File: config.mk
export PLATFORM = asap7
export DESIGN_NAME = stream_mux_rr
export DESIGN_NICKNAME = d
export VERILOG_FILES = /design/src/rtl/stream_mux_pkg.sv /design/src/rtl/stream_mux_rr_arbiter.sv /design/src/rtl/stream_mux_rr.sv
export SDC_FILE = /design/constraint.sdc
export NUM_CORES = 1
export LEC_CHECK = 0
export BUFFER_PORTS_ARGS = -buffer_cell BUFx2_ASAP7_75t_R
export CORE_UTILIZATION = 53
export CORNER = BC
export DETAILED_ROUTE_END_ITERATION = 8
export PLACE_DENSITY = 0.86
export SYNTH_ARGS = -nofsm -noshare
export SYNTH_HDL_FRONTEND = slang
export SYNTH_HIERARCHICAL = 1
export SYNTH_MINIMUM_KEEP_SIZE = 0
export SYNTH_SLANG_ARGS = --single-unit
File: constraint.sdc
# times in ps, capacitances in fF
create_clock -name clk -period 549 [get_ports clk]
set_input_delay 82.35 -clock clk [delete_from_list [all_inputs] [get_ports clk]]
set_output_delay 82.35 -clock clk [all_outputs]
set_load 1 [all_outputs]
File: src/rtl/stream_mux_pkg.sv
// Shared constants for the round-robin stream multiplexer: default sizing,
// channel count and the select-mode encodings.
package stream_mux_pkg;

  localparam int unsigned DEF_SEL_W = 2;
  localparam int unsigned DEF_DW    = 8;
  localparam int unsigned CH        = 2**DEF_SEL_W;

  localparam logic MODE_RR    = 1'b0;
  localparam logic MODE_FIXED = 1'b1;

  typedef struct packed {
    logic                 vld;
    logic [DEF_SEL_W-1:0] idx;
  } grant_t;

endpackage

File: src/rtl/stream_mux_rr_arbiter.sv
// Combinational round-robin arbiter: rotate requests so the pointer sits at
// bit 0, pick the lowest set bit, then rotate the index back.
module rr_arbiter
  import stream_mux_pkg::*;
#(
  parameter  int SEL_W = DEF_SEL_W,
  localparam int NCH   = 2**SEL_W
) (
  input  logic [NCH-1:0]   req,
  input  logic [SEL_W-1:0] ptr,
  output logic [SEL_W-1:0] gnt_idx,
  output logic             gnt_vld
);

  logic [2*NCH-1:0] req_dbl;
  logic [NCH-1:0]   rot;
  logic [SEL_W-1:0] enc;

  // rotate / priority-encode / un-rotate; the index add wraps modulo NCH
  always_comb begin
    req_dbl = {req, req};
    rot     = req_dbl[ptr +: NCH];
    enc     = '0;
    for (int i = NCH - 1; i >= 0; i--) begin
      if (rot[i]) begin
        enc = SEL_W'(i);
      end else begin
        enc = enc;
      end
    end
    gnt_idx = enc + ptr;
    gnt_vld = |req;
  end

endmodule

File: src/rtl/stream_mux_rr.sv
// 2**SEL_W : 1 valid/ready stream multiplexer with round-robin or fixed
// channel selection and a single registered output stage.
module stream_mux_rr
  import stream_mux_pkg::*;
#(
  parameter  int SEL_W = DEF_SEL_W,
  parameter  int DW    = DEF_DW,
  localparam int NCH   = 2**SEL_W
) (
  input  logic               clk,
  input  logic               rst,
  input  logic [NCH*DW-1:0]  in_data,
  input  logic [NCH-1:0]     in_valid,
  output logic [NCH-1:0]     in_ready,
  input  logic               mode,
  input  logic [SEL_W-1:0]   fix_sel,
  output logic [DW-1:0]      out_data,
  output logic               out_valid,
  input  logic               out_ready,
  output logic [SEL_W-1:0]   out_sel
);

  logic [SEL_W-1:0] ptr;
  logic [SEL_W-1:0] rr_idx;
  logic             rr_vld;
  logic [SEL_W-1:0] gnt_idx;
  logic             gnt_vld;
  logic             load_en;
  logic             xfer;
  logic [DW-1:0]    sel_data;

  rr_arbiter #(.SEL_W(SEL_W)) u_arb (
    .req     (in_valid),
    .ptr     (ptr),
    .gnt_idx (rr_idx),
    .gnt_vld (rr_vld)
  );

  // Grant source follows mode within the same cycle; the held beat is untouched.
  always_comb begin
    gnt_idx = '0;
    gnt_vld = 1'b0;
    case (mode)
      MODE_RR: begin
        gnt_idx = rr_idx;
        gnt_vld = rr_vld;
      end
      MODE_FIXED: begin
        gnt_idx = fix_sel;
        gnt_vld = in_valid[fix_sel];
      end
      default: begin
        gnt_idx = '0;
        gnt_vld = 1'b0;
      end
    endcase
  end

  assign load_en  = !out_valid || out_ready;
  assign xfer     = !rst && load_en && gnt_vld;
  assign sel_data = in_data[gnt_idx*DW +: DW];

  // Only the granted channel may see ready, and only when the stage can load.
  always_comb begin
    in_ready = '0;
    if (xfer) begin
      in_ready[gnt_idx] = 1'b1;
    end else begin
      in_ready = '0;
    end
  end

  // Output stage and round-robin pointer; a load while draining replaces the beat.
  always_ff @(posedge clk) begin
    if (rst) begin
      out_valid <= 1'b0;
      out_data  <= '0;
      out_sel   <= '0;
      ptr       <= '0;
    end else if (xfer) begin
      out_valid <= 1'b1;
      out_data  <= sel_data;
      out_sel   <= gnt_idx;
      if (mode == MODE_RR) begin
        ptr <= gnt_idx + SEL_W'(1);
      end else begin
        ptr <= ptr;
      end
    end else if (out_ready && out_valid) begin
      out_valid <= 1'b0;
    end else begin
      out_valid <= out_valid;
    end
  end

endmodule

File: asap7_excerpts/config.mk
# Some lines of asap7/config.mk
# The design's config.mk overrides what is set with ?=.
export DONT_USE_CELLS          = *x1p*_ASAP7* *xp*_ASAP7*
export DONT_USE_CELLS          += SDF* ICG*
export IO_PLACER_H             ?= M4
export IO_PLACER_V             ?= M5
export PLACE_DENSITY ?= 0.60
export MIN_ROUTING_LAYER       ?= M2
export MIN_CLK_ROUTING_LAYER   ?= M4
export MAX_ROUTING_LAYER       ?= M7
File: asap7_excerpts/tech.lef
# Some lines of asap7/lef/asap7_tech_1x_201209.lef
LAYER M2
  TYPE ROUTING ;
  DIRECTION HORIZONTAL ;
  WIDTH 0.018 ;
  PITCH 0.045 0.036 ;
END M2
LAYER M3
  TYPE ROUTING ;
  DIRECTION VERTICAL ;
  PITCH 0.036 ;
  WIDTH 0.018 ;
END M3
LAYER M4
  TYPE ROUTING ;
  DIRECTION HORIZONTAL ;
  PITCH 0.048 ;
  WIDTH 0.024 ;
END M4
LAYER M5
  TYPE ROUTING ;
  DIRECTION VERTICAL ;
  PITCH 0.048 ;
  WIDTH 0.024 ;
END M5
LAYER M6
  TYPE ROUTING ;
  DIRECTION HORIZONTAL ;
  PITCH 0.064 ;
  WIDTH 0.032 ;
END M6
LAYER M7
  TYPE ROUTING ;
  DIRECTION VERTICAL ;
  PITCH 0.064 ;
  WIDTH 0.032 ;
  TYPE ROUTING ;
  DIRECTION VERTICAL ;
END M7
# Some lines of asap7/lef/asap7sc7p5t_28_R_1x_220121a.lef
SITE asap7sc7p5t
  CLASS CORE ;
  SIZE 0.054 BY 0.270 ;
END asap7sc7p5t
File: asap7_excerpts/setRC.tcl
# Some lines of asap7/setRC.tcl
# kohm/um and fF/um, for estimates until the routed wires are extracted.
set_layer_rc -layer M2 -resistance 4.62311E-02 -capacitance 1.84542E-01
set_layer_rc -layer M3 -resistance 3.63251E-02 -capacitance 1.53955E-01
set_layer_rc -layer M4 -resistance 2.03083E-02 -capacitance 1.89434E-01
set_layer_rc -layer M5 -resistance 1.93005E-02 -capacitance 1.71593E-01
set_layer_rc -layer M6 -resistance 1.18619E-02 -capacitance 1.76146E-01
set_layer_rc -layer M7 -resistance 1.25311E-02 -capacitance 1.47030E-01
set_wire_rc -signal -resistance 3.23151E-02 -capacitance 1.73323E-01
set_wire_rc -clock -resistance 5.13971E-02 -capacitance 1.44549E-01
File: asap7_excerpts/cells.lib
/* Parts of the Liberty data used for synthesis and timing (excerpt, values as in the source).
   Cells: for some kinds of gate, the type with the most instances after synthesis (run 1). Some
   cells of the worst setup path after synthesis (run 1) are included. Delay tables are given for
   some arcs of that path, cut to the rows and columns near its slews and loads. Of an arc's
   conditions, only those that set its delay on the path are kept. Units and nominal conditions, the
   same in each file, are given once. Everything else is left out. */
/* asap7/lib/NLDM/asap7sc7p5t_AO_RVT_FF_nldm_211120.lib.gz */
library (asap7sc7p5t_AO_RVT_FF_nldm_211120) {
  delay_model : table_lookup;
  capacitive_load_unit (1,ff);
  leakage_power_unit : "1pW";
  time_unit : "1ps";
  voltage_unit : "1V";
  input_threshold_pct_fall : 50;
  input_threshold_pct_rise : 50;
  nom_temperature : 0;
  nom_voltage : 0.77;
  output_threshold_pct_fall : 50;
  output_threshold_pct_rise : 50;
  slew_lower_threshold_pct_fall : 10;
  slew_lower_threshold_pct_rise : 10;
  slew_upper_threshold_pct_fall : 90;
  slew_upper_threshold_pct_rise : 90;
  operating_conditions (PVT_0P77V_0C) {
    process : 1;
    temperature : 0;
    voltage : 0.77;
  }
  lu_table_template (delay_template_7x7_x1) {
    variable_1 : input_net_transition;
    variable_2 : total_output_net_capacitance;
  }
  cell (AO21x1_ASAP7_75t_R) {
    area : 0.08748;
    pin (Y) {
      direction : output;
      function : "(A1 * A2) + (B)";
      max_capacitance : 46.08;
      timing () {
        related_pin : "A1";
        timing_sense : positive_unate;
        timing_type : combinational;
        cell_fall (delay_template_7x7_x1) {
          index_1 ("10, 20, 40");
          index_2 ("0.72, 1.44");
          values ( \
            "15.7496, 17.9323", \
            "18.6259, 20.8265", \
            "22.8343, 25.0844" \
          );
        }
      }
    }
    pin (A1) {
      direction : input;
      capacitance : 0.620008;
    }
    pin (A2) {
      direction : input;
      capacitance : 0.634173;
    }
    pin (B) {
      direction : input;
      capacitance : 0.634463;
    }
  }
  cell (AOI21x1_ASAP7_75t_R) {
    area : 0.11664;
    leakage_power () {
      value : 80.7926;
    }
    pin (Y) {
      direction : output;
      function : "(!A1 * !B) + (!A2 * !B)";
      max_capacitance : 23.04;
      timing () {
        related_pin : "B";
        timing_sense : negative_unate;
        timing_type : combinational;
        when : "(A1 * !A2)";
        cell_fall (delay_template_7x7_x1) {
          index_1 ("10, 20, 40");
          index_2 ("0.36, 0.72, 1.44, 2.88");
          values ( \
            "5.55736, 6.48864, 8.12205, 10.7903", \
            "6.92996, 8.177, 10.2935, 13.6661", \
            "8.7669, 10.3678, 13.1575, 17.6704" \
          );
        }
      }
    }
    pin (A1) {
      direction : input;
      capacitance : 1.23979;
    }
    pin (A2) {
      direction : input;
      capacitance : 1.08977;
    }
    pin (B) {
      direction : input;
      capacitance : 1.24162;
    }
  }
}
/* asap7/lib/NLDM/asap7sc7p5t_INVBUF_RVT_FF_nldm_220122.lib.gz */
library (asap7sc7p5t_INVBUF_RVT_FF_nldm_211120) {
  lu_table_template (delay_template_7x7_x1) {
    variable_1 : input_net_transition;
    variable_2 : total_output_net_capacitance;
  }
  cell (BUFx2_ASAP7_75t_R) {
    area : 0.0729;
    pin (Y) {
      direction : output;
      function : "A";
      max_capacitance : 92.16;
      timing () {
        related_pin : "A";
        timing_sense : positive_unate;
        timing_type : combinational;
        cell_fall (delay_template_7x7_x1) {
          index_1 ("5, 10");
          index_2 ("2.88, 5.76, 11.52, 23.04");
          values ( \
            "15.6055, 19.421, 26.363, 39.8217", \
            "17.2451, 21.0313, 27.9712, 41.4448" \
          );
        }
      }
    }
    pin (A) {
      direction : input;
      capacitance : 0.577042;
    }
  }
  cell (INVx1_ASAP7_75t_R) {
    area : 0.04374;
    leakage_power () {
      value : 32.6162;
    }
    pin (Y) {
      direction : output;
      function : "!A";
      max_capacitance : 46.08;
      timing () {
        related_pin : "A";
        timing_sense : negative_unate;
        timing_type : combinational;
        cell_rise (delay_template_7x7_x1) {
          index_1 ("5, 10");
          index_2 ("1.44, 2.88, 5.76");
          values ( \
            "7.10554, 10.9386, 18.4988", \
            "8.77241, 12.5882, 20.1878" \
          );
        }
      }
    }
    pin (A) {
      direction : input;
      capacitance : 0.683716;
    }
  }
}
/* asap7/lib/NLDM/asap7sc7p5t_OA_RVT_FF_nldm_211120.lib.gz */
library (asap7sc7p5t_OA_RVT_FF_nldm_211120) {
  lu_table_template (delay_template_7x7_x1) {
    variable_1 : input_net_transition;
    variable_2 : total_output_net_capacitance;
  }
  cell (OA211x2_ASAP7_75t_R) {
    area : 0.11664;
    leakage_power () {
      value : 109.87;
    }
    pin (Y) {
      direction : output;
      function : "(A1 * B * C) + (A2 * B * C)";
      max_capacitance : 92.16;
    }
    pin (A1) {
      direction : input;
      capacitance : 0.541166;
    }
    pin (A2) {
      direction : input;
      capacitance : 0.570419;
    }
    pin (B) {
      direction : input;
      capacitance : 0.437017;
    }
    pin (C) {
      direction : input;
      capacitance : 0.447261;
    }
  }
  cell (OA21x2_ASAP7_75t_R) {
    area : 0.10206;
    pin (Y) {
      direction : output;
      function : "(A1 * B) + (A2 * B)";
      max_capacitance : 92.16;
      timing () {
        related_pin : "B";
        timing_sense : positive_unate;
        timing_type : combinational;
        when : "(A1 * !A2)";
        cell_rise (delay_template_7x7_x1) {
          index_1 ("10, 20");
          index_2 ("1.44, 2.88");
          values ( \
            "17.1387, 19.688", \
            "18.9316, 21.4773" \
          );
        }
      }
    }
    pin (A1) {
      direction : input;
      capacitance : 0.618357;
    }
    pin (A2) {
      direction : input;
      capacitance : 0.64849;
    }
    pin (B) {
      direction : input;
      capacitance : 0.636321;
    }
  }
}
/* asap7/lib/NLDM/asap7sc7p5t_SIMPLE_RVT_FF_nldm_211120.lib.gz */
library (asap7sc7p5t_SIMPLE_RVT_FF_nldm_250407) {
  lu_table_template (delay_template_7x7) {
    variable_1 : input_net_transition;
    variable_2 : total_output_net_capacitance;
  }
  cell (AND2x2_ASAP7_75t_R) {
    area : 0.08748;
    pin (Y) {
      direction : output;
      function : "(A * B)";
      max_capacitance : 92.16;
      timing () {
        related_pin : "B";
        timing_sense : positive_unate;
        timing_type : combinational;
        cell_rise (delay_template_7x7) {
          index_1 ("10, 20");
          index_2 ("1.44, 2.88");
          values ( \
            "16.0074, 18.5079", \
            "18.674, 21.1732" \
          );
        }
      }
    }
    pin (A) {
      direction : input;
      capacitance : 0.565527;
    }
    pin (B) {
      direction : input;
      capacitance : 0.577011;
    }
  }
  cell (NOR2x1_ASAP7_75t_R) {
    area : 0.08748;
    pin (Y) {
      direction : output;
      function : "(!A * !B)";
      max_capacitance : 46.08;
      timing () {
        related_pin : "A";
        timing_sense : negative_unate;
        timing_type : combinational;
        cell_rise (delay_template_7x7) {
          index_1 ("20, 40");
          index_2 ("1.44, 2.88");
          values ( \
            "12.0373, 16.2116", \
            "14.7139, 19.708" \
          );
        }
      }
    }
    pin (A) {
      direction : input;
      capacitance : 1.08944;
    }
    pin (B) {
      direction : input;
      capacitance : 1.10419;
    }
  }
}
/* asap7/lib/NLDM/asap7sc7p5t_SEQ_RVT_FF_nldm_220123.lib */
library (asap7sc7p5t_SEQ_RVT_FF_nldm_220123) {
  cell (DFFHQNx1_ASAP7_75t_R) {
    area : 0.2916;
    leakage_power () {
      value : 150.698;
    }
    pin (QN) {
      direction : output;
      function : "IQN";
      max_capacitance : 46.08;
    }
    pin (CLK) {
      direction : input;
      capacitance : 0.52201;
    }
    pin (D) {
      direction : input;
      capacitance : 0.62135;
    }
    ff (IQN,IQNN) {
      clocked_on : "CLK";
      next_state : "!D";
    }
  }
}
; Word-level counts from Yosys, hierarchy flattened
; Index checks and enable logic that the tools add are counted.
; W data, S select, Z words.
[totals]
ff_bits = 13
elab_cells = 35
[op_classes]
n_addsub = 2
magnitude_cmp = 3
shift = 2
n_mux = 13
bitwise_logic = 1
n_reduce_logical = 10
[op_table]
columns = op, n
row1 = $shiftx A32 B6 Y8, 1
row2 = $mux W2, 4
row3 = $shiftx A8 B3 Y4, 1
row4 = $lt A2 B3 Y1 const B, 2
row5 = $logic_and A1 B1 Y1, 4
row6 = $mux W1, 4
row7 = $mux W4, 1
row8 = $pmux W2 S2, 1
row9 = $reduce_or A4 Y1, 1
row10 = $add A2 B1 Y2 const B, 1
row11 = $add A2 B2 Y2, 1
row12 = $bmux W1 S2, 1
row13 = $demux W1 S2, 1
row14 = $ge A2 B1 Y1 const B, 1
row15 = $logic_not A1 Y1, 2
row16 = $pmux W1 S2, 1
row17 = $reduce_and A2 Y1, 1
row18 = $reduce_bool A2 Y1, 1
row19 = $logic_or A1 B1 Y1, 1
row20 = $not A1 Y1, 1

; Longest topological paths before layout
; Gate-level depths: netlist (run 1).
[logic_depth]
ltp_word = 12
mapped_depth = 11

; Cells and area by module
; Netlist (run 1), hierarchy kept.
[by_module_without_submodules]
columns = mod, n_inst, cells_each, area_per_inst_um2
row1 = stream_mux_rr, 1, 129, 15.848
row2 = rr_arbiter, 1, 18, 1.589

; Worst setup path after synthesis (run 1)
; No wires, ideal clock.
[synth_path]
path_type = in2out
from = in in_valid[3]
to = out in_ready[0]
arrival_time_ps = 209.0
slack_ps = 257.7
path_stages = 8
path_buffers = 1
path_cell_list = INVx1 -> OA21x2 -> AND3x1 -> AOI21x1 -> AO21x1 -> BUFx2 -> NOR2x1 -> AND2x2
[synth_between]
elab_chain_cells = 12
elab_cells_between_ends = 18
classes_between = add/sub (1) / order compare (2) / shift (1) / mux (11) / reduce/logical (3)
[synth_rtl]
columns = element, line
row1 = from (decl), stream_mux_rr.sv:13  ; input logic [NCH-1:0] in_valid,
row2 = $shiftx A8 B3 Y4 (*), stream_mux_rr_arbiter.sv:22  ; rot = req_dbl[ptr +: NCH];
row3 = $mux W2 (3 in a row), stream_mux_rr_arbiter.sv:25  ; if (rot[i]) begin
row4 = $mux W2 (*), stream_mux_rr_arbiter.sv:25
row5 = $add A2 B2 Y2 (*), stream_mux_rr_arbiter.sv:31  ; gnt_idx = enc + ptr;
row6 = net rr_idx[1], stream_mux_rr.sv:24  ; logic [SEL_W-1:0] rr_idx;
row7 = $pmux W2 S2 (*), stream_mux_rr.sv:43  ; case (mode)
row8 = $lt A2 B3 Y1 (implied by the code) / $ge A2 B1 Y1 (equally long branches), stream_mux_rr.sv:67  ; in_ready[gnt_idx] = 1'b1;
row9 = $logic_and A1 B1 Y1 (implied by the code), stream_mux_rr.sv:67
row10 = $mux W1 (implied by the code), stream_mux_rr.sv:67
row11 = $demux W1 S2 (*), stream_mux_rr.sv:67
row12 = $mux W4 (*), stream_mux_rr.sv:66  ; if (xfer) begin
row13 = to (decl), stream_mux_rr.sv:14  ; output logic [NCH-1:0] in_ready,
; The timed path passes the listed nets; every way through them passes the cells marked *. The select of a mux whose other input is x is not followed.

; Worst setup path after layout (run 1)
[layout_path]
from = in in_valid[2]
to = out in_ready[1]
; Same word-level chain as after synthesis.

; Use of the excerpt's cells after synthesis (run 1)
[synth_cells_by_type]
columns = lib_cell, n, total_area_um2
row1 = OA211x2, 20, 2.333
row2 = INVx1, 20, 0.875
row3 = AOI21x1, 18, 2.100
row4 = DFFHQNx1, 13, 3.791
row5 = AO21x1, 7, 0.612
row6 = NOR2x1, 5, 0.437
row7 = BUFx2, 4, 0.292
row8 = OA21x2, 3, 0.306
row9 = AND2x2, 3, 0.262
row10 = other types (18), 54, 6.430
row11 = total, 147, 17.438

; Worst setup path after synthesis (run 1), arc by arc
; No wires, ideal clock.
[synth_path_start]
path_type = in2out
input_arrival_ps = 82.4
[synth_path_arcs]
columns = lib_cell, arc, edges, in_slew_ps, fanout, load_cap_fF, arc_delay_ps
row1 = INVx1, A -> Y, fall -> rise, 0.0, 2, 1.87, 6.6
row2 = OA21x2, B -> Y, rise -> rise, 12.0, 1, 0.65, 16.1
row3 = AND3x1, C -> Y, rise -> rise, 6.5, 1, 1.24, 19.2
row4 = AOI21x1, B -> Y, rise -> fall, 12.1, 2, 1.30, 8.2
row5 = AO21x1, A1 -> Y, fall -> fall, 11.7, 2, 1.27, 17.9
row6 = BUFx2, A -> Y, fall -> fall, 9.9, 10, 9.92, 26.0
row7 = NOR2x1, A -> Y, fall -> rise, 27.3, 3, 2.11, 15.1
row8 = AND2x2, B -> Y, rise -> rise, 18.4, 1, 1.00, 17.5
[synth_capture]
arrival_time_ps = 209.0
required_ps = 466.6
slack_ps = 257.7

==> flow_metrics.env, run 1 <==
export IMPL_post_route_min_period_ps=372.7
export IMPL_place_congestion=0.5056
export IMPL_min_delay_start="out_sel[1]"
export IMPL_fmax_mhz=2683
export IMPL_synthesis_nets=189
export IMPL_critical_path_top_cell_by_count="BUFx2_ASAP7_75t_R"
export IMPL_reg2reg_to="out_data[7]"
export IMPL_cts_sinks=13
export IMPL_pin_count_of_the_biggest_net_entering_global_routing=23
export IMPL_yosysWarnings=33
export IMPL_worst_path_buf_inv=3
export IMPL_clock_slew_at_the_register_clock_pins_of_the_worst_setup_and_hold_paths_ps=17
export IMPL_worst_path_stages=9
export IMPL_core_region_area_um2=30.62
export IMPL_peakVddDrop_mv=3.119
export IMPL_worst_skew_pair_late_latency_ps=30
export IMPL_leak_uw=0.01159
export IMPL_worst_hold_path_type="flop to flop"
export IMPL_cts_inserted_buffers=3
export IMPL_cp_arrival_ps=290
export IMPL_status="finished, final reports clean"
export IMPL_clk_skew_ps=1.680
export IMPL_drv_slew=0
export IMPL_postSynthRegisterBits=13
export IMPL_critPathCaptureType="output pin"
export IMPL_nets=239
export IMPL_postCtsResizedCells=0
export IMPL_cts_tree="built"
export IMPL_slew_headroom_pct=55.87
export IMPL_critical_path_peak_fanout=20
export IMPL_startpoint_type_of_the_worst_setup_path="input port"
export IMPL_cpMaxStageDelayCell="AO21x1_ASAP7_75t_R"
export IMPL_rows=20
export IMPL_route_final_wire_length_um=385
export IMPL_detailedRoute_firstPassIterationCount=2
export IMPL_initial_utilization_pct=56.95
export IMPL_grt_ovfl_total=0
export IMPL_rsz0062_at_grt="false"
export IMPL_timing_hold_violations_final=0
export IMPL_drive_gt1_share_pct=53.06
export IMPL_synth_seq_area_share_pct=21.74
export IMPL_number_of_levels_the_h_tree_was_split_into=1
export IMPL_design_die_area_um2=59.83
export IMPL_crit_type="input port to output pin"
export IMPL_r2r_setup_slk_ps=272
export IMPL_buffer_ports_inserted=56
export IMPL_max_cap_violations=0
export IMPL_design_portCount=57
export IMPL_drt_iter0_drc=49
export IMPL_fin_cells=236
export IMPL_grt_pass1_vias=1568
export IMPL_whs_endpoint="out_sel[1]"
export IMPL_final_core_utilization_pct=70.76
export IMPL_cts_root_buf="BUFx2_ASAP7_75t_R"
export IMPL_drt_antenna_violating_nets=0
export IMPL_synth_top_area_cell="DFFHQNx1_ASAP7_75t_R"
export IMPL_place_hpwl_um=318.2
export IMPL_timing_critical_path_cells="BUFx2 > INVx2 > OR3x1 > AND3x1 > AOI21x1 > AO21x1 > NOR2x1 > AND2x2 > BUFx2"
export IMPL_post_synth_top_area_fraction_pct=21.74
export IMPL_grt_first_pass_wirelength_um=653
export IMPL_async_sr_flop_fraction_pct=0
export IMPL_count_of_unresolved_drc_violations_after_routing=0
export IMPL_cts_hold_fix_buffers=0
export IMPL_finalCritPeriodShare_pct=67.88
export IMPL_finalSetupViolations=0
export IMPL_post_synth_inst_count=147
export IMPL_critical_path_max_stage_delay_ps=69
export IMPL_layout_overhead_on_the_synthesized_area_pct=24.25
export IMPL_ys_flop_type="DFFHQNx1_ASAP7_75t_R"
export IMPL_synth_cell_area_um2=17.44
export IMPL_antenna_cells_inserted=0
export IMPL_setup_tns_ps=0
export IMPL_die_y_um=7.735
export IMPL_synth_area_top_cells="DFFHQNx1_ASAP7_75t_R 22%, OA211x2_ASAP7_75t_R 13%, AOI21x1_ASAP7_75t_R 12%, AOI211x1_ASAP7_75t_R 9.0%, AND3x1_ASAP7_75t_R 5.5%"
export IMPL_netlist_cell_type_count=27
export IMPL_min_delay_path_depth=1
export IMPL_max_buffers_root_to_sink=2
export IMPL_place_detailed_instances=232
export IMPL_worst_slew_pin_transition_ps=141.2
export IMPL_cp_top_family="simple AND/OR/NAND/NOR gates"
export IMPL_critical_path_required_ps=467
export IMPL_die_width_um=7.735
export IMPL_number_of_vias_per_cell=6.517
export IMPL_postCtsSetupRepairBufs=0
export IMPL_power_density_mw_per_mm2=5748
export IMPL_grt_total_usage_pct=8.277
export IMPL_avgRoutedWirePerCell_um=1.631
export IMPL_r2r_start="ptr[1]"
export IMPL_avgSynthCellArea_um2=0.1186
export IMPL_via_count=1538
export IMPL_post_synth_most_frequent_cells="20 x INVx1_ASAP7_75t_R, 20 x OA211x2_ASAP7_75t_R, 18 x AOI21x1_ASAP7_75t_R"
export IMPL_number_of_cell_instances_on_the_worst_register_to_register_path=9
## cell usage in the layout, fill, tap and decap left out, types with 5 or more instances in the layout
cell type | netlist | final
BUFx2_ASAP7_75t_R | 4 | 60
NOR2x1_ASAP7_75t_R | 5 | 5
DFFHQNx1_ASAP7_75t_R | 13 | 13
AND3x1_ASAP7_75t_R | 11 | 11
AO21x2_ASAP7_75t_R | 8 | 8
INVx1_ASAP7_75t_R | 20 | 20
AO21x1_ASAP7_75t_R | 7 | 7
AOI211x1_ASAP7_75t_R | 9 | 9
AOI21x1_ASAP7_75t_R | 18 | 18
OA211x2_ASAP7_75t_R | 20 | 20
## registers in the layout, summed over array words and instances, names as in the netlist
name and flops:
out_data 8, out_valid 1, out_sel 2, ptr 2
## where the power goes
group          total [uW]  switching [uW]  internal [uW]  leakage [uW]
Sequential           44.4            1.70           42.7       0.00209
Combinational        58.8            30.0           28.8       0.00933
Clock                21.3            11.6           9.69      0.000174
## worst max-delay path by stage
stage                     start     endpoint  slack (ps)
finish              in_valid[2]  in_ready[1]         176
global placement    in_valid[0]  in_ready[1]         181
global route             ptr[1]  in_ready[1]         167
CTS                 in_valid[0]  in_ready[1]         177
detailed placement  in_valid[2]  in_ready[1]         176
floorplan           in_valid[3]  in_ready[0]         258
## area by class of cell
class	instances	area, um2
timing repair buffer	56	4.082
inverter	23	1.050
tap	40	1.166
sequential	13	3.791
clock buffer	4	0.2916
multi-input combinational	100	11.28
fill	168	8.952
## metrics by stage
stage	cell area, um2	worst slack (ps)	hold slack [ps]	total power (uW)
finish	21.67	176.3	40.97	124.5
CTS	21.67	176.5	40.65	124.7
global placement	21.37	180.5	40.16	103.6
detailed placement	21.37	176.5	40.41	104.5
global route	21.67	167.4	43.58	128.5
floorplan	17.44	257.7	38.79	92.20
## worst reg2reg max path, delay by kind of cell, from the launching register on
kind                   cells  stage delay (ps)
buffers and inverters      2               30
flip-flops                 1               42
AO/OA/AOI/OAI              5              161
AND/OR/NAND/NOR            2               38
## routing by layer
metal / vias up / track usage [%] / wire, um
M2: 777 / 17.71 / 127
M4: 32 / 3.083 / 46
M5: 0 / 4.220 / 33
M7: - / 0 / 0
M1: 623 / - / -
M3: 106 / 15.65 / 177
M6: 0 / 0 / 0
## logic make-up after synthesis
| kind of cell | count (synthesis) | share of synthesized area, % |
|---|---|---|
| xor gates and xnor gates | 1 | 0.9197 |
| AOI/OAI and AO/OA | 68 | 47.24 |
| DFF | 13 | 21.74 |
| and+or+nand+nor | 31 | 16.56 |
| buffers and inverters | 34 | 13.55 |
Power figures use the tool's default switching activity.
==> inputs of run 2 (changes only) <==
CORE_UTILIZATION = 49   (was 53)
PLACE_DENSITY = 0.81   (was 0.86)
clock period = 380 ps   (was 549 ps; I/O delays follow)
==> flow_metrics.env, run 2 (synthesis results as in run 1) <==
export IMPL_clk_skew_ps=1.796
export IMPL_number_of_levels_the_h_tree_was_split_into=1
export IMPL_critical_path_peak_fanout=22
export IMPL_number_of_vias_per_cell=6.438
export IMPL_power_share_sequential_pct=35.7
export IMPL_cp_arrival_ps=232
export IMPL_post_route_min_period_ps=289.2
export IMPL_number_of_cell_instances_on_the_worst_register_to_register_path=10
export IMPL_cts_tree="built"
export IMPL_place_hpwl_um=320.7
export IMPL_internal_power_uw=117.7
export IMPL_worst_hold_path_type="input port to flop"
export IMPL_clock_power_share_pct=16.8
export IMPL_critical_path_max_stage_delay_ps=44
export IMPL_cts_sinks=13
export IMPL_count_of_unresolved_drc_violations_after_routing=0
export IMPL_startpoint="mode"
export IMPL_startpoint_type_of_the_worst_setup_path="input port"
export IMPL_rsz0062_at_grt="false"
export IMPL_worst_path_buf_inv=2
export IMPL_finalSetupViolations=0
export IMPL_grt_pass1_vias=1513
export IMPL_r2r_start="ptr[1]"
export IMPL_cts_inserted_buffers=3
export IMPL_power_switching_uw=62.37
export IMPL_timing_hold_ws_ps=33.81
export IMPL_clock_slew_at_the_register_clock_pins_of_the_worst_setup_and_hold_paths_ps=17
export IMPL_die_width_um=7.965
export IMPL_m3RoutedLength_um=166
export IMPL_grt_total_usage_pct=8.039
export IMPL_layout_commonest_cell="BUFx2_ASAP7_75t_R"
export IMPL_cpMaxStageDelayCell="AO221x1_ASAP7_75t_R"
export IMPL_peakVddDrop_mv=5.003
export IMPL_setup_tns_ps=0
export IMPL_drt_iter0_drc=46
export IMPL_grt_ovfl_total=0
export IMPL_power_density_mw_per_mm2=8223
export IMPL_cts_root_buf="BUFx2_ASAP7_75t_R"
export IMPL_layout_overhead_on_the_synthesized_area_pct=25.58
export IMPL_core_region_area_um2=33.37
export IMPL_rows=21
export IMPL_max_cap_violations=0
export IMPL_route_final_wire_length_um=384
export IMPL_highest_layer="M5"
export IMPL_critical_path_endpoint="in_ready[1]"
export IMPL_worst_slew_pin_transition_ps=101.9
export IMPL_power_switching_fraction_pct=34.64
export IMPL_pin_count_of_the_biggest_net_entering_global_routing=23
export IMPL_cp_top_family="simple AND/OR/NAND/NOR gates"
export IMPL_detailedRoute_firstPassIterationCount=2
export IMPL_layout_common_cells="60 x BUFx2_ASAP7_75t_R, 20 x INVx1_ASAP7_75t_R, 20 x OA211x2_ASAP7_75t_R"
export IMPL_worst_path_stages=7
export IMPL_cts_hold_fix_buffers=0
export IMPL_worst_skew_pair_late_latency_ps=30
export IMPL_postCtsResizedCells=0
export IMPL_initial_utilization_pct=52.25
export IMPL_postCtsSetupRepairBufs=0
export IMPL_m2_wire_length_um=144
export IMPL_drive_gt1_share_pct=53.54
export IMPL_fmax_mhz=3458
export IMPL_flip_flop_count_of_the_largest_register_after_layout=8
export IMPL_design_portCount=57
export IMPL_crit_type="input port to output pin"
export IMPL_design_die_area_um2=63.44
export IMPL_drt_antenna_violating_nets=0
export IMPL_combPwrFrac_pct=47.5
export IMPL_timing_hold_violations_final=0
export IMPL_wl_m4_um=37
export IMPL_buffer_ports_inserted=56
export IMPL_critical_path_required_ps=323
export IMPL_layout_top_registers="out_data x8, out_sel x2, ptr x2"
export IMPL_timing_critical_path_cells="BUFx2 > NOR2x1 > OR3x1 > AO221x1 > NOR2x1 > AND2x2 > BUFx2"
export IMPL_place_congestion=0.5163
export IMPL_leak_uw=0.01171
export IMPL_max_buffers_root_to_sink=2
export IMPL_critPathCaptureType="output pin"
export IMPL_r2r_setup_slk_ps=135
export IMPL_die_y_um=7.965
export IMPL_status="finished, final reports clean"
export IMPL_nets=241
export IMPL_largest_register="out_data"
export IMPL_grt_first_pass_wirelength_um=634
export IMPL_avgRoutedWirePerCell_um=1.600
export IMPL_reg2reg_to="out_data[2]"
export IMPL_via_count=1545
export IMPL_drv_slew=0
export IMPL_finalCritPeriodShare_pct=76.10
export IMPL_slew_headroom_pct=68.17
export IMPL_antenna_cells_inserted=0
## run 2: layout make-up
class                           instances  area [um2]
Clock buffer                            4      0.2916
Fill cell                             197       11.47
Inverter                               23       1.050
Multi-Input combinational cell        100       11.28
Sequential cell                        13       3.791
Tap cell                               42       1.225
Timing Repair Buffer                   58       4.257
## run 2: per-stage QoR
step	area [um2]	setup WS, ps	std cells	utilization [%]	power [uW]
5_1_grt	21.90	84.45	240	65.62	186.5
2_1_floorplan	17.44	137.7	147	-	133.2
4_1_cts	21.90	92.99	240	65.62	180.7
3_3_place_gp	21.61	97.95	236	64.74	150.4
6_report	21.90	90.82	240	65.62	180.1
3_5_place_dp	21.61	93.26	236	64.74	151.8
## run 2: layer usage
layer  vias up  GRT usage, %
M1         627             -
M2         791         16.82
M3          94         14.55
M4          33         2.664
M5           0         5.807
M6           0             0
M7           -             0
## run 2: worst min path at each step
stage / start / endpoint / slack, ps / depth (start not counted)
after floorplan: out_sel[1] / out_sel[1] / 39 / 1
after global placement: out_sel[1] / out_sel[1] / 40 / 1
after detailed placement: out_sel[1] / out_sel[1] / 40 / 1
after CTS: rst / out_sel[1] / 34 / 2
after global routing: rst / out_sel[1] / 33 / 2
final: rst / out_sel[1] / 34 / 2
## run 2: power by group through the flow
| stage | logic (uW) | clock network, uW | registers [uW] |
|---|---|---|---|
| CTS | 85.9 | 30.5 | 64.3 |
| global route | 89.9 | 32.1 | 64.6 |
| floorplan | 67.4 | 0 | 65.8 |
| global placement | 84.4 | 0 | 66.0 |
| finish | 85.5 | 30.3 | 64.3 |
| detailed placement | 85.7 | 0 | 66.0 |
==> inputs of run 3 (changes only) <==
clock period = 285 ps   (was 380 ps; I/O delays follow)
==> flow_metrics.env, run 3 (synthesis results as in run 1) <==
export IMPL_p_total_uw=240.9
export IMPL_postCtsSetupRepairBufs=0
export IMPL_nets=243
export IMPL_worst_skew_pair_late_latency_ps=30
export IMPL_clk_skew_ps=1.402
export IMPL_worst_slack_ps=21.38
export IMPL_antenna_cells_inserted=0
export IMPL_power_switching_uw=82.88
export IMPL_layout_common_cells="60 x BUFx2_ASAP7_75t_R, 20 x INVx1_ASAP7_75t_R, 20 x OA211x2_ASAP7_75t_R"
export IMPL_min_delay_start="rst"
export IMPL_clock_power_share_pct=16.8
export IMPL_startpoint_type_of_the_worst_setup_path="flop"
export IMPL_worst_hold_path_type="input port to flop"
export IMPL_cts_hold_fix_buffers=0
export IMPL_combPwrFrac_pct=47.8
export IMPL_die_y_um=7.965
export IMPL_design_die_area_um2=63.44
export IMPL_slew_headroom_pct=78.25
export IMPL_drt_iter0_drc=26
export IMPL_finalSetupViolations=0
export IMPL_core_region_area_um2=33.37
export IMPL_flip_flop_count_of_the_largest_register_after_layout=8
export IMPL_finalCritPeriodShare_pct=92.50
export IMPL_status="finished, final reports clean"
export IMPL_min_delay_path_depth=2
export IMPL_pin_count_of_the_biggest_net_entering_global_routing=23
export IMPL_count_of_unresolved_drc_violations_after_routing=0
export IMPL_reg2reg_to="out_data[7]"
export IMPL_crit_type="flop to output pin"
export IMPL_die_width_um=7.965
export IMPL_m3RoutedLength_um=170
export IMPL_critical_path_peak_fanout=5
export IMPL_number_of_vias_per_cell=6.351
export IMPL_drt_antenna_violating_nets=0
export IMPL_route_final_wire_length_um=372
export IMPL_r2r_start="ptr[1]"
export IMPL_buffer_ports_inserted=56
export IMPL_number_of_cell_instances_on_the_worst_register_to_register_path=10
export IMPL_worst_slew_pin_transition_ps=69.60
export IMPL_max_buffers_root_to_sink=2
export IMPL_rows=21
export IMPL_grt_ovfl_total=0
export IMPL_power_switching_fraction_pct=34.41
export IMPL_cp_arrival_ps=221
export IMPL_cts_inserted_buffers=3
export IMPL_power_density_mw_per_mm2=10910
export IMPL_internal_power_uw=158.0
export IMPL_critical_path_required_ps=242
export IMPL_timing_hold_violations_final=0
export IMPL_clock_slew_at_the_register_clock_pins_of_the_worst_setup_and_hold_paths_ps=17
export IMPL_grt_first_pass_wirelength_um=615
export IMPL_post_route_min_period_ps=263.6
export IMPL_cts_tree="built"
export IMPL_drv_slew=0
export IMPL_fmax_mhz=3793
export IMPL_layout_top_registers="out_data x8, out_sel x2, ptr x2"
export IMPL_place_hpwl_um=317.8
export IMPL_largest_register="out_data"
export IMPL_critPathCaptureType="output pin"
export IMPL_number_of_levels_the_h_tree_was_split_into=1
export IMPL_avgRoutedWirePerCell_um=1.537
export IMPL_place_congestion=0.4886
export IMPL_whs_endpoint="out_sel[1]"
export IMPL_preCtsSetupSlack_ps=42.69
export IMPL_postLayoutCellArea_um2=22.07
export IMPL_setup_tns_ps=0
export IMPL_layout_overhead_on_the_synthesized_area_pct=26.59
export IMPL_leak_uw=0.01186
export IMPL_cts_root_buf="BUFx2_ASAP7_75t_R"
export IMPL_detailedRoute_firstPassIterationCount=2
export IMPL_max_cap_violations=0
export IMPL_rsz0062_at_grt="false"
export IMPL_timing_hold_ws_ps=19.03
export IMPL_cts_sinks=13
export IMPL_drive_gt1_share_pct=54.00
export IMPL_m2_wire_length_um=136
export IMPL_design_portCount=57
export IMPL_postCtsResizedCells=0
export IMPL_grt_pass1_vias=1507
export IMPL_layout_commonest_cell="BUFx2_ASAP7_75t_R"
export IMPL_grt_total_usage_pct=7.611
export IMPL_power_share_sequential_pct=35.5
export IMPL_peakVddDrop_mv=7.098
export IMPL_post_place_instance_area_um2=21.78
export IMPL_via_count=1537
export IMPL_wl_m4_um=42
export IMPL_initial_utilization_pct=52.25
export IMPL_r2r_setup_slk_ps=44
[run 3: cell count changes in the layout (fill, tap and decap cells not counted), sizes merged]
| cell | delta |
|---|---|
| BUF | +2 |
[run 3: routing by layer]
metal	global-route usage, %	share of wire (%)	vias up
M3	14.71	46	107
M7	0	0	-
M5	3.824	6.2	0
M1	-	-	631
M6	0	0	0
M4	2.322	11	31
M2	16.48	37	768
[run 3: worst max-delay path, stage by stage (launching register included)]
cell and delay [ps]:
DFFHQNx1_ASAP7_75t_R 41, INVx1_ASAP7_75t_R 18, INVx2_ASAP7_75t_R 10, OR3x2_ASAP7_75t_R 24
AND3x1_ASAP7_75t_R 13, AOI21x1_ASAP7_75t_R 11, AO21x1_ASAP7_75t_R 24, NOR2x1_ASAP7_75t_R 18
AND2x2_ASAP7_75t_R 18, BUFx2_ASAP7_75t_R 13
[run 3: how the worst max path moves through the flow]
| stage | startpoint | end | slack, ps | cells after the start |
|---|---|---|---|---|
| after floorplan | ptr[1] | in_ready[0] | 57 | 9 |
| after global placement | ptr[1] | out_data[0] | 48 | 10 |
| after detailed placement | ptr[1] | out_data[5] | 43 | 10 |
| after CTS | ptr[1] | in_ready[0] | 21 | 9 |
| after global routing | ptr[1] | in_ready[0] | 13 | 9 |
| final | ptr[1] | in_ready[0] | 21 | 9 |
[run 3: power groups by stage]
stage                     clock network (uW)  logic (uW)  registers [uW]
after floorplan                            0        89.9            87.7
after detailed placement                   0         115            87.9
after global routing                    42.6         121            85.8
after global placement                     0         114            87.9
after CTS                               40.8         116            85.6
final                                   40.4         115            85.5
[run 3: cell type report]
class | count | area [um2]
sequential | 13 | 3.791
multi-input combinational | 100 | 11.28
timing repair buffer | 60 | 4.432
clock buffer | 4 | 0.2916
inverter | 23 | 1.050
tap | 42 | 1.225
fill | 186 | 11.30
[run 3: per-stage QoR]
stage / cells / utilization [%]
finish: 242 / 66.14
detailed placement: 238 / 65.27
CTS: 242 / 66.14
floorplan: 147 / -
global placement: 238 / 65.27
global route: 242 / 66.14
